## src/rtl/mips_pkg.sv

```systemverilog
// Shared MIPS decode definitions: ALUOp encodings, ALU control codes,
// R-type funct values and the ALU-control decode function.
package mips_pkg;

  localparam int unsigned ALU_OP_W   = 2;
  localparam int unsigned ALU_CTL_W  = 4;
  localparam int unsigned FUNCT_W    = 6;
  localparam int unsigned IMM_W      = 16;

  // Main-decoder ALUOp encodings
  typedef enum logic [ALU_OP_W-1:0] {
    ALUOP_ADD   = 2'b00,
    ALUOP_SUB   = 2'b01,
    ALUOP_RTYPE = 2'b10,
    ALUOP_OR    = 2'b11
  } alu_op_e;

  // ALU function codes
  typedef enum logic [ALU_CTL_W-1:0] {
    ALU_AND  = 4'b0000,
    ALU_OR   = 4'b0001,
    ALU_ADD  = 4'b0010,
    ALU_XOR  = 4'b0011,
    ALU_SUB  = 4'b0110,
    ALU_NOR  = 4'b1100,
    ALU_PASS = 4'b1111
  } alu_cntl_e;

  // R-type funct field values
  localparam logic [FUNCT_W-1:0] FUNCT_ADD = 6'b100000;
  localparam logic [FUNCT_W-1:0] FUNCT_SUB = 6'b100010;
  localparam logic [FUNCT_W-1:0] FUNCT_AND = 6'b100100;
  localparam logic [FUNCT_W-1:0] FUNCT_OR  = 6'b100101;
  localparam logic [FUNCT_W-1:0] FUNCT_XOR = 6'b100110;
  localparam logic [FUNCT_W-1:0] FUNCT_NOR = 6'b100111;

  // ALUOp/funct -> ALU control; unknown R-type funct makes the ALU pass A
  function automatic logic [ALU_CTL_W-1:0] alu_decode(
    input logic [ALU_OP_W-1:0] op,
    input logic [FUNCT_W-1:0]  fn
  );
    logic [ALU_CTL_W-1:0] code;
    code = ALU_PASS;
    case (op)
      ALUOP_ADD: code = ALU_ADD;
      ALUOP_SUB: code = ALU_SUB;
      ALUOP_OR:  code = ALU_OR;
      default: begin
        case (fn)
          FUNCT_ADD: code = ALU_ADD;
          FUNCT_SUB: code = ALU_SUB;
          FUNCT_AND: code = ALU_AND;
          FUNCT_OR:  code = ALU_OR;
          FUNCT_XOR: code = ALU_XOR;
          FUNCT_NOR: code = ALU_NOR;
          default:   code = ALU_PASS;
        endcase
      end
    endcase
    return code;
  endfunction

endpackage

```

## src/rtl/fwd_mux.sv

```systemverilog
// Operand forwarding selector for one source register.
// EX/MEM result beats MEM/WB result, which beats register-file data.
// Register 0 is hard-wired and never forwarded.
// Ports: src_num/rf_data (source), exmem_*/memwb_* (later-stage writes),
//        fwd_data_c (combinational selected operand).
module fwd_mux #(
  parameter int unsigned DW = 32,
  parameter int unsigned RW = 5
) (
  input  logic [RW-1:0] src_num,
  input  logic [DW-1:0] rf_data,
  input  logic          exmem_wr,
  input  logic [RW-1:0] exmem_rd,
  input  logic [DW-1:0] exmem_data,
  input  logic          memwb_wr,
  input  logic [RW-1:0] memwb_rd,
  input  logic [DW-1:0] memwb_data,
  output logic [DW-1:0] fwd_data_c
);

  logic exmem_hit;
  logic memwb_hit;

  assign exmem_hit = exmem_wr && (exmem_rd != RW'(0)) && (exmem_rd == src_num);
  assign memwb_hit = memwb_wr && (memwb_rd != RW'(0)) && (memwb_rd == src_num);

  // Priority select: newest producer first
  always_comb begin
    fwd_data_c = rf_data;
    if (exmem_hit)      fwd_data_c = exmem_data;
    else if (memwb_hit) fwd_data_c = memwb_data;
  end

endmodule

```

## src/rtl/alu_issue_stage.sv

```systemverilog
// ID/EX issue stage feeding the 32-bit ALU: resolves forwarding, sign-extends
// the immediate, decodes ALU control and registers A/B/ALUCntl/CarryIn/dest_num
// behind a valid/ready handshake with flush.
// Inputs : clk, rst_n, in_valid, rs/rt_data, imm16, rs/rt/rd_num, alu_op, funct,
//          alu_src, exmem_*/memwb_* forwarding sources, flush, out_ready.
// Outputs: in_ready (combinational), out_valid, A, B, ALUCntl, CarryIn, dest_num.
// Option : ALU_ISSUE_STALL_CNT_EN adds a saturating stall_cnt[15:0] output.
module alu_issue_stage
  import mips_pkg::*;
#(
  parameter int unsigned DW = 32,
  parameter int unsigned RW = 5
) (
  input  logic                 clk,
  input  logic                 rst_n,
  input  logic                 in_valid,
  output logic                 in_ready,
  input  logic [DW-1:0]        rs_data,
  input  logic [DW-1:0]        rt_data,
  input  logic [IMM_W-1:0]     imm16,
  input  logic [RW-1:0]        rs_num,
  input  logic [RW-1:0]        rt_num,
  input  logic [RW-1:0]        rd_num,
  input  logic [ALU_OP_W-1:0]  alu_op,
  input  logic [FUNCT_W-1:0]   funct,
  input  logic                 alu_src,
  input  logic                 exmem_wr,
  input  logic                 memwb_wr,
  input  logic [RW-1:0]        exmem_rd,
  input  logic [RW-1:0]        memwb_rd,
  input  logic [DW-1:0]        exmem_data,
  input  logic [DW-1:0]        memwb_data,
  input  logic                 flush,
  output logic                 out_valid,
  input  logic                 out_ready,
  output logic [DW-1:0]        A,
  output logic [DW-1:0]        B,
  output logic [ALU_CTL_W-1:0] ALUCntl,
  output logic                 CarryIn,
`ifdef ALU_ISSUE_STALL_CNT_EN
  output logic [15:0]          stall_cnt,
`endif
  output logic [RW-1:0]        dest_num
);

  logic [DW-1:0]        rs_fwd_c;
  logic [DW-1:0]        rt_fwd_c;
  logic [DW-1:0]        imm_ext_c;
  logic [DW-1:0]        b_next_c;
  logic [ALU_CTL_W-1:0] cntl_next_c;
  logic                 load_c;

  fwd_mux #(.DW(DW), .RW(RW)) u_fwd_rs (
    .src_num    (rs_num),
    .rf_data    (rs_data),
    .exmem_wr   (exmem_wr),
    .exmem_rd   (exmem_rd),
    .exmem_data (exmem_data),
    .memwb_wr   (memwb_wr),
    .memwb_rd   (memwb_rd),
    .memwb_data (memwb_data),
    .fwd_data_c (rs_fwd_c)
  );

  fwd_mux #(.DW(DW), .RW(RW)) u_fwd_rt (
    .src_num    (rt_num),
    .rf_data    (rt_data),
    .exmem_wr   (exmem_wr),
    .exmem_rd   (exmem_rd),
    .exmem_data (exmem_data),
    .memwb_wr   (memwb_wr),
    .memwb_rd   (memwb_rd),
    .memwb_data (memwb_data),
    .fwd_data_c (rt_fwd_c)
  );

  // Handshake: accept when the output slot is empty or being consumed
  assign in_ready = !out_valid || out_ready;
  assign load_c   = in_valid && in_ready && !flush;

  // Operand B select and control decode
  assign imm_ext_c   = {{(DW-IMM_W){imm16[IMM_W-1]}}, imm16};
  assign b_next_c    = alu_src ? imm_ext_c : rt_fwd_c;
  assign cntl_next_c = alu_decode(alu_op, funct);

  // Valid flag: flush wins, otherwise refill/drain whenever the slot frees
  always_ff @(posedge clk or negedge rst_n) begin
    if (!rst_n)        out_valid <= 1'b0;
    else if (flush)    out_valid <= 1'b0;
    else if (in_ready) out_valid <= in_valid;
  end

  // Payload register: only written on an accepted, unflushed load
  always_ff @(posedge clk or negedge rst_n) begin
    if (!rst_n) begin
      A        <= '0;
      B        <= '0;
      ALUCntl  <= ALU_CTL_W'(0);
      CarryIn  <= 1'b0;
      dest_num <= '0;
    end else if (load_c) begin
      A        <= rs_fwd_c;
      B        <= b_next_c;
      ALUCntl  <= cntl_next_c;
      CarryIn  <= 1'b0;
      dest_num <= rd_num;
    end
  end

`ifdef ALU_ISSUE_STALL_CNT_EN
  // Saturating count of cycles the ALU back-pressures a valid operand set
  always_ff @(posedge clk or negedge rst_n) begin
    if (!rst_n)
      stall_cnt <= 16'd0;
    else if (out_valid && !out_ready && (stall_cnt != 16'hFFFF))
      stall_cnt <= stall_cnt + 16'd1;
  end
`endif

endmodule

```

## config.mk

```make
export PLATFORM = asap7
export DESIGN_NAME = alu_issue_stage
export DESIGN_NICKNAME = d
export VERILOG_FILES = /design/src/rtl/mips_pkg.sv /design/src/rtl/fwd_mux.sv /design/src/rtl/alu_issue_stage.sv
export SDC_FILE = /design/constraint.sdc
export NUM_CORES = 1
export LEC_CHECK = 0
export BUFFER_PORTS_ARGS = -buffer_cell BUFx2_ASAP7_75t_R
export CORE_MARGIN = 2
export CORE_UTILIZATION = 40
export CORNER = WC
export CTS_CLUSTER_SIZE = 24
export DETAILED_ROUTE_END_ITERATION = 16
export PLACE_DENSITY = 0.69
export SLEW_MARGIN = 20
export SYNTH_ARGS = -nofsm -noshare
export SYNTH_HDL_FRONTEND = slang
export SYNTH_HIERARCHICAL = 1
export SYNTH_MINIMUM_KEEP_SIZE = 0
export SYNTH_SLANG_ARGS = --single-unit
export TNS_END_PERCENT = 50
```

## constraint.sdc

```tcl
# times in ps, capacitances in fF
create_clock -name clk -period 415 [get_ports clk]
set_clock_uncertainty 15 [all_clocks]
set_input_delay 0 -clock clk [delete_from_list [all_inputs] [get_ports clk]]
set_output_delay 0 -clock clk [all_outputs]
set_load 0.5 [all_outputs]
```

==> results.tsv, run 1 <==
metric	value	unit
status	finished, final reports clean	
worst_margin_slew	186.5	ps
tritoncts	done	
setup-violations-final	0	
io_buffers	259	
timing.final.hold_violations	0	
leakagePower	1398	nW
cell_accounting_for_the_most_synthesized_area	DFFASRHQNx1_ASAP7_75t_R	
placement_rows	57	
fmax	2.503	GHz
post_drt_wl_per_cell	2.523	microns
layout.cells.most_common_list	BUFx2_ASAP7_75t_R (409), INVx1_ASAP7_75t_R (116), DFFASRHQNx1_ASAP7_75t_R (74), TIEHIx1_ASAP7_75t_R (74)	
h-tree-depth	3	
num-nets-final	1386	
synth_top_flop_cell	DFFASRHQNx1_ASAP7_75t_R	
yosys-top-cells-area	DFFASRHQNx1_ASAP7_75t_R (29%), OA31x2_ASAP7_75t_R (14%), AND5x1_ASAP7_75t_R (7.7%)	
synthesis.area	97.57	sq um
gr-usage-m3	0.1872	
ys_warns	34	
grt_first_pass_wirelength	4.901	mm
cts-root-to-sink-buffers	2	
timing.critical_path.slowest_cell_delay	103	ps
die_x	19.62	microns
clock_latency	91	ps
post-synth-top-area-fraction	0.2875	
grt_busiest_layer	M2	
rr_endpoint	dest_num[1]	
hold-path-cell-count	6	
setup_slack	15.49	ps
diodes	0	
ffs_w_async_s_r_synth	1.000	
cts_root_buf	BUFx4_ASAP7_75t_R	
timing_worst_setup_path_type	flop to flop	
cap_viol_max_count	0	
hold_path.class	input port to flop	
setup.worst_path.end_class	flop	
hold_path_startpoint	rt_data[3]	
core_area	239.3	sq um
crit_arrival	449	ps
clk_pin_slew	38	ps
ff_latch_area	28.05	sq um
drt_pass1_iterations	4	
rrSetupSlack	15	ps
dpl_cell_area	121.6	sq um
ys_ff_latch	74	
post_synthesis_area_per_instance	0.1310	sq um
antenna_violating_nets_post_route	0	
gr-usage-all-layers	0.1005	
fin_crit_sh	0.9627	
power.total	517.1	uW
clock_sink_total	74	
crit_path_start_kind	flop	
synth_cell_types	32	
crit_required	464	ps
r2r_start	out_valid	
post_synth_inst_count	745	
setup_total_negative_slack	0	ps
dr_total_vias	9356	
worstRegToRegCells	5	
rsz0062_at_grt	no	
min_to	B[3]	
floorplan.io_pins	261	
final_core_utilization	0.5570	
use_m2	0.2182	
gp_congestion	0.5936	
layout_commonest_cell	BUFx2_ASAP7_75t_R	
drt-total-wl	3.331	mm
start_util	0.4077	
drc_errors	0	
initialDrtViolationCount	158	
final_critical_delay_including_setup_and_external_delays	399.5	ps
global_route.usage.m4	0.04295	
seq_area_frac_synth	0.2875	
critical_path.max_fanout	52	
timing.max_slew.rel_slack	0.4173	
first_global_vias	8493	
place_worst_setup_slack	-16.24	ps
die-area	384.9	sq um
place.detailed.hpwl	2.624	mm
crit_path_cell_trace	BUFx2, NOR2x1, OR3x1, BUFx6f, AO21x1	
grt_start_max_net_pins	53	
multi_input_comb_area	57.05	sq um
cp_slowest_cell	DFFASRHQNx1_ASAP7_75t_R	
global_route.overflow_total	0	
drive_gt1_frac	0.5788	
die_height	19.62	microns
post_route_cell_area	133.3	sq um
detail_route.vias_per_cell	7.088	
maxSlewViolCount	0	
fillCellCount	1331	
numCtsBuffers	9	
syn_to_final_growth	36.64	%
vdd.ir_drop.worst	1.715	mV
power-per-cell-area	3879	nW/um^2
==> kinds of logic (layout without fill, tap and decap cells) <==
logic type                 after synthesis  count (layout)  share of synthesized area
xor gates and xnor gates                19              19                    0.03183
DFF                                     74              74                     0.2875
other                                    2              75                  0.0008966
and+or+nand+nor                        208             208                     0.2104
adders and majority gates                1               1                   0.001345
buffers and inverters                  194             582                     0.1272
AOI/OAI and AO/OA                      247             247                     0.3409
==> metal layers <==
metal  wire, microns  vias to the layer above
M1                 -                     3504
M7                 0                        -
M5               265                        0
M2              1199                     4940
M4               411                      175
M6                 0                        0
M3              1454                      737
==> critical path, delay by kind of cell, from the launching register on <==
| kind | cells | cell delay [ps] |
|---|---|---|
| buffers and inverters | 2 | 111 |
| DFF | 1 | 103 |
| and+or+nand+nor | 2 | 65 |
| AOI/OAI and AO/OA | 1 | 52 |
==> power by group <==
| part | leakage (nW) | internal (mW) | switching (mW) | total [mW] |
|---|---|---|---|---|
| combinational | 1190 | 0.119 | 0.101 | 0.222 |
| clock | 25.0 | 0.0441 | 0.0620 | 0.106 |
| sequential | 182 | 0.174 | 0.0149 | 0.189 |
| total | 1400 | 0.338 | 0.178 | 0.517 |
==> worst max-delay path by stage <==
stage / slack (ps) / startpoint / to
after floorplan: 10 / rt_num[1] / B[21]
after global placement: -11 / exmem_rd[2] / B[16]
after detailed placement: -16 / exmem_rd[2] / B[11]
after CTS: 10 / out_valid / B[13]
after global routing: 5 / out_valid / B[11]
final: 15 / out_valid / dest_num[1]
==> per-stage QoR <==
stage | cells | hold WS (ps)
after floorplan | 818 | -43.25
after global placement | 1166 | 21.80
after detailed placement | 1166 | 23.56
after CTS | 1314 | 0.1740
after global routing | 1320 | 0.03345
final | 1320 | 2.048
==> state kept, by name, summed over array words and instances (netlist names) <==
signal     count
A             32
ALUCntl        4
out_valid      1
dest_num       5
B             32
==> layout make-up <==
class                   count  area share
clock inverters             4    0.002406
flip-flops and latches     74      0.2104
multi-input cells         475      0.4279
well taps                 114     0.02493
clock buffers              12    0.009296
tie cells                  75     0.02461
repair buffers            449      0.2619
inverters                 117     0.03850
==> Yosys cell counts, types with 4 or more instances <==
master and instances:
NAND2x1_ASAP7_75t_R 16, XOR2x2_ASAP7_75t_R 12, BUFx6f_ASAP7_75t_R 7, AND2x2_ASAP7_75t_R 44, INVx1_ASAP7_75t_R 116, BUFx2_ASAP7_75t_R 57, AO21x1_ASAP7_75t_R 41, AND5x1_ASAP7_75t_R 64
BUFx4f_ASAP7_75t_R 6, BUFx12f_ASAP7_75t_R 4, OA31x2_ASAP7_75t_R 64, OR4x1_ASAP7_75t_R 4, OA211x2_ASAP7_75t_R 34, OA21x2_ASAP7_75t_R 67, OR3x1_ASAP7_75t_R 67, AOI21x1_ASAP7_75t_R 36
NOR2x1_ASAP7_75t_R 5, DFFASRHQNx1_ASAP7_75t_R 74, XOR2x1_ASAP7_75t_R 4
==> repair_timing <==
action | in CTS | in global routing
endpoints found under the setup margin | 0 | 4
hold endpoints to repair | 101 | 4
setup buffers | 0 | 2
hold buffers | 132 | 4
No activity file was read; power rests on OpenSTA's default activity.
==> run 2: changes to the inputs <==
--- a/config.mk
+++ b/config.mk
@@ -6,12 +6,14 @@
 export NUM_CORES = 1
 export LEC_CHECK = 0
 export BUFFER_PORTS_ARGS = -buffer_cell BUFx2_ASAP7_75t_R
+export CELL_PAD_IN_SITES_DETAIL_PLACEMENT = 0
+export CELL_PAD_IN_SITES_GLOBAL_PLACEMENT = 1
 export CORE_MARGIN = 2
-export CORE_UTILIZATION = 40
+export CORE_UTILIZATION = 36
 export CORNER = WC
 export CTS_CLUSTER_SIZE = 24
 export DETAILED_ROUTE_END_ITERATION = 16
-export PLACE_DENSITY = 0.69
+export PLACE_DENSITY_LB_ADDON = 0.1
 export SLEW_MARGIN = 20
 export SYNTH_ARGS = -nofsm -noshare
 export SYNTH_HDL_FRONTEND = slang
==> run 2 against run 1 <==
Non-clock buffer count increased by 22. Clock-buffer cell count increased by 1. Via count increased by 0.11%. Global-route usage decreased by 0.14 points. Critical path type unchanged. Largest power group unchanged.
==> results.tsv, run 2 (synthesized netlist as in run 1, its figures left out) <==
metric	value	unit	change
status	finished, final reports clean		
grt_start_max_net_pins	43		-19%
drt-total-wl	3.548	mm	+6.5%
crit_path_start_kind	flop		
detail_route.vias_per_cell	6.948		-2.0%
cts-root-to-sink-buffers	2		unchanged
timing.final.hold_violations	0		unchanged
global_route.overflow_total	0		unchanged
clock_latency	98	ps	+6 ps
io_buffers	259		unchanged
h-tree-depth	3		unchanged
initialDrtViolationCount	149		-5.7%
hold_path_startpoint	flush		
cap_viol_max_count	0		unchanged
min_to	B[25]		
num-nets-final	1408		+1.6%
global_route.usage.m4	0.04962		+0.006667
rrSetupSlack	13	ps	-2 ps
final_critical_delay_including_setup_and_external_delays	402.0	ps	+2.467 ps
die-area	418.7	sq um	+8.8%
clk_pin_slew	41	ps	+3 ps
crit_required	463	ps	about the same
dr_total_vias	9366		+0.11%
maxSlewViolCount	0		unchanged
setup-violations-final	0		unchanged
rsz0062_at_grt	no		
rr_endpoint	B[13]		
fmax	2.488	GHz	-0.61%
post_cts.resized_instances	0		
timing.max_slew.rel_slack	0.4147		-0.002653
drc_errors	0		unchanged
r2r_start	out_valid		
die_height	20.46	microns	+4.3%
timing_worst_setup_path_type	flop to flop		
placement_rows	60		+5.3%
grt_busiest_layer	M2		
crit_arrival	450	ps	about the same
whs	1.954	ps	-0.09361 ps
drt_pass1_iterations	3		-1
biggestRegsByFlops	A (32), B (32), dest_num (5)		
place.detailed.hpwl	2.755	mm	+5.0%
antenna_violating_nets_post_route	0		unchanged
hold_path.class	input port to flop		
tritoncts	done		
gp_congestion	0.5639		-5.0%
drive_gt1_frac	0.5847		+0.005918
grt_first_pass_wirelength	5.125	mm	+4.6%
cts_root_buf	BUFx4_ASAP7_75t_R		
vdd.ir_drop.worst	1.957	mV	+14%
gr-usage-all-layers	0.09905		-0.001421
dpl_cell_area	122.5	sq um	+0.70%
cts.repair_timing.setup_buffer_count	0		unchanged
critical_path.max_fanout	21		-60%
die_x	20.46	microns	+4.3%
layout.cells.most_common_list	BUFx2_ASAP7_75t_R (425), INVx1_ASAP7_75t_R (116), DFFASRHQNx1_ASAP7_75t_R (74), TIEHIx1_ASAP7_75t_R (74)		
setup.worst_path.end_class	flop		
post_drt_wl_per_cell	2.632	microns	+4.3%
worst_margin_slew	187.3	ps	+0.8492 ps
gr-usage-m3	0.1694		-0.01779
first_global_vias	8694		+2.4%
clock_sink_total	74		unchanged
floorplan.io_pins	261		unchanged
fin_crit_sh	0.9686		+0.005945
use_m2	0.2230		+0.004833
core_area	265.1	sq um	+11%
start_util	0.3681		-0.03955
hold-path-cell-count	5		-1
syn_to_final_growth	39.14	%	
leakagePower	1442	nW	+3.2%
worstRegToRegCells	5		unchanged
power-per-cell-area	3939	nW/um^2	+1.6%
post_route_cell_area	135.8	sq um	+1.8%
diodes	0		unchanged
numCtsBuffers	9		unchanged
layout_commonest_cell	BUFx2_ASAP7_75t_R		
## run 2: report_power, final
| group | total, mW | leakage [nW] | internal [mW] | switching [mW] |
|---|---|---|---|---|
| logic | 0.226 | 1230 | 0.123 | 0.102 |
| registers | 0.189 | 182 | 0.174 | 0.0142 |
| clock network | 0.120 | 30.5 | 0.0557 | 0.0642 |
| total | 0.535 | 1440 | 0.353 | 0.181 |
## run 2: worst max path at each step
stage / from / to / slack, ps / cells after the start
2_1_floorplan: rt_num[1] / B[21] / 10 / 8
3_3_place_gp: exmem_rd[3] / B[27] / -29 / 10
3_5_place_dp: exmem_rd[2] / B[29] / -27 / 9
4_1_cts: out_valid / B[8] / 16 / 5
5_1_grt: out_valid / B[1] / 0.6 / 5
6_report: out_valid / B[13] / 13 / 5
## run 2: area by class of cell
class / count / area, sq um
Inverter: 117 / 5.132
Clock inverter: 3 / 0.2479
Tap cell: 120 / 3.499
Multi-Input combinational cell: 475 / 57.02
Clock buffer: 13 / 1.545
Tie cell: 75 / 3.281
Timing Repair Buffer: 471 / 36.97
Sequential cell: 74 / 28.05
Fill cell: 1542 / 129.3
## run 2: per-stage QoR
| step | utilization | TNS, ps | power [mW] | setup slack, ps | cells |
|---|---|---|---|---|---|
| after CTS | 0.5079 | 0 | 0.5357 | 15.72 | 1336 |
| after global routing | 0.5122 | 0 | 0.5569 | 0.5689 | 1348 |
| after detailed placement | 0.4620 | -819.2 | 0.4002 | -26.89 | 1178 |
| after global placement | 0.4620 | -759.2 | 0.3994 | -28.80 | 1178 |
| after floorplan | - | 0 | 0.3145 | 10.03 | 818 |
| final | 0.5122 | 0 | 0.5348 | 13.02 | 1348 |
## run 2: layer usage
layer / part of all wire / wire, microns
M2: 0.39 / 1395
M3: 0.40 / 1427
M4: 0.11 / 408
M5: 0.088 / 313
M6: 0 / 0
M7: 0.00056 / 2
## run 2: repair_timing
item	in CTS	in global routing
hold endpoints to repair	100	24
hold buffers	142	10
setup endpoints to repair	0	0
## run 2: critical path, stage by stage (launching register included)
cell and delay, ps:
DFFASRHQNx1_ASAP7_75t_R 110, OA211x2_ASAP7_75t_R 65, BUFx3_ASAP7_75t_R 51, OA211x2_ASAP7_75t_R 69
BUFx2_ASAP7_75t_R 32, AOI21x1_ASAP7_75t_R 17
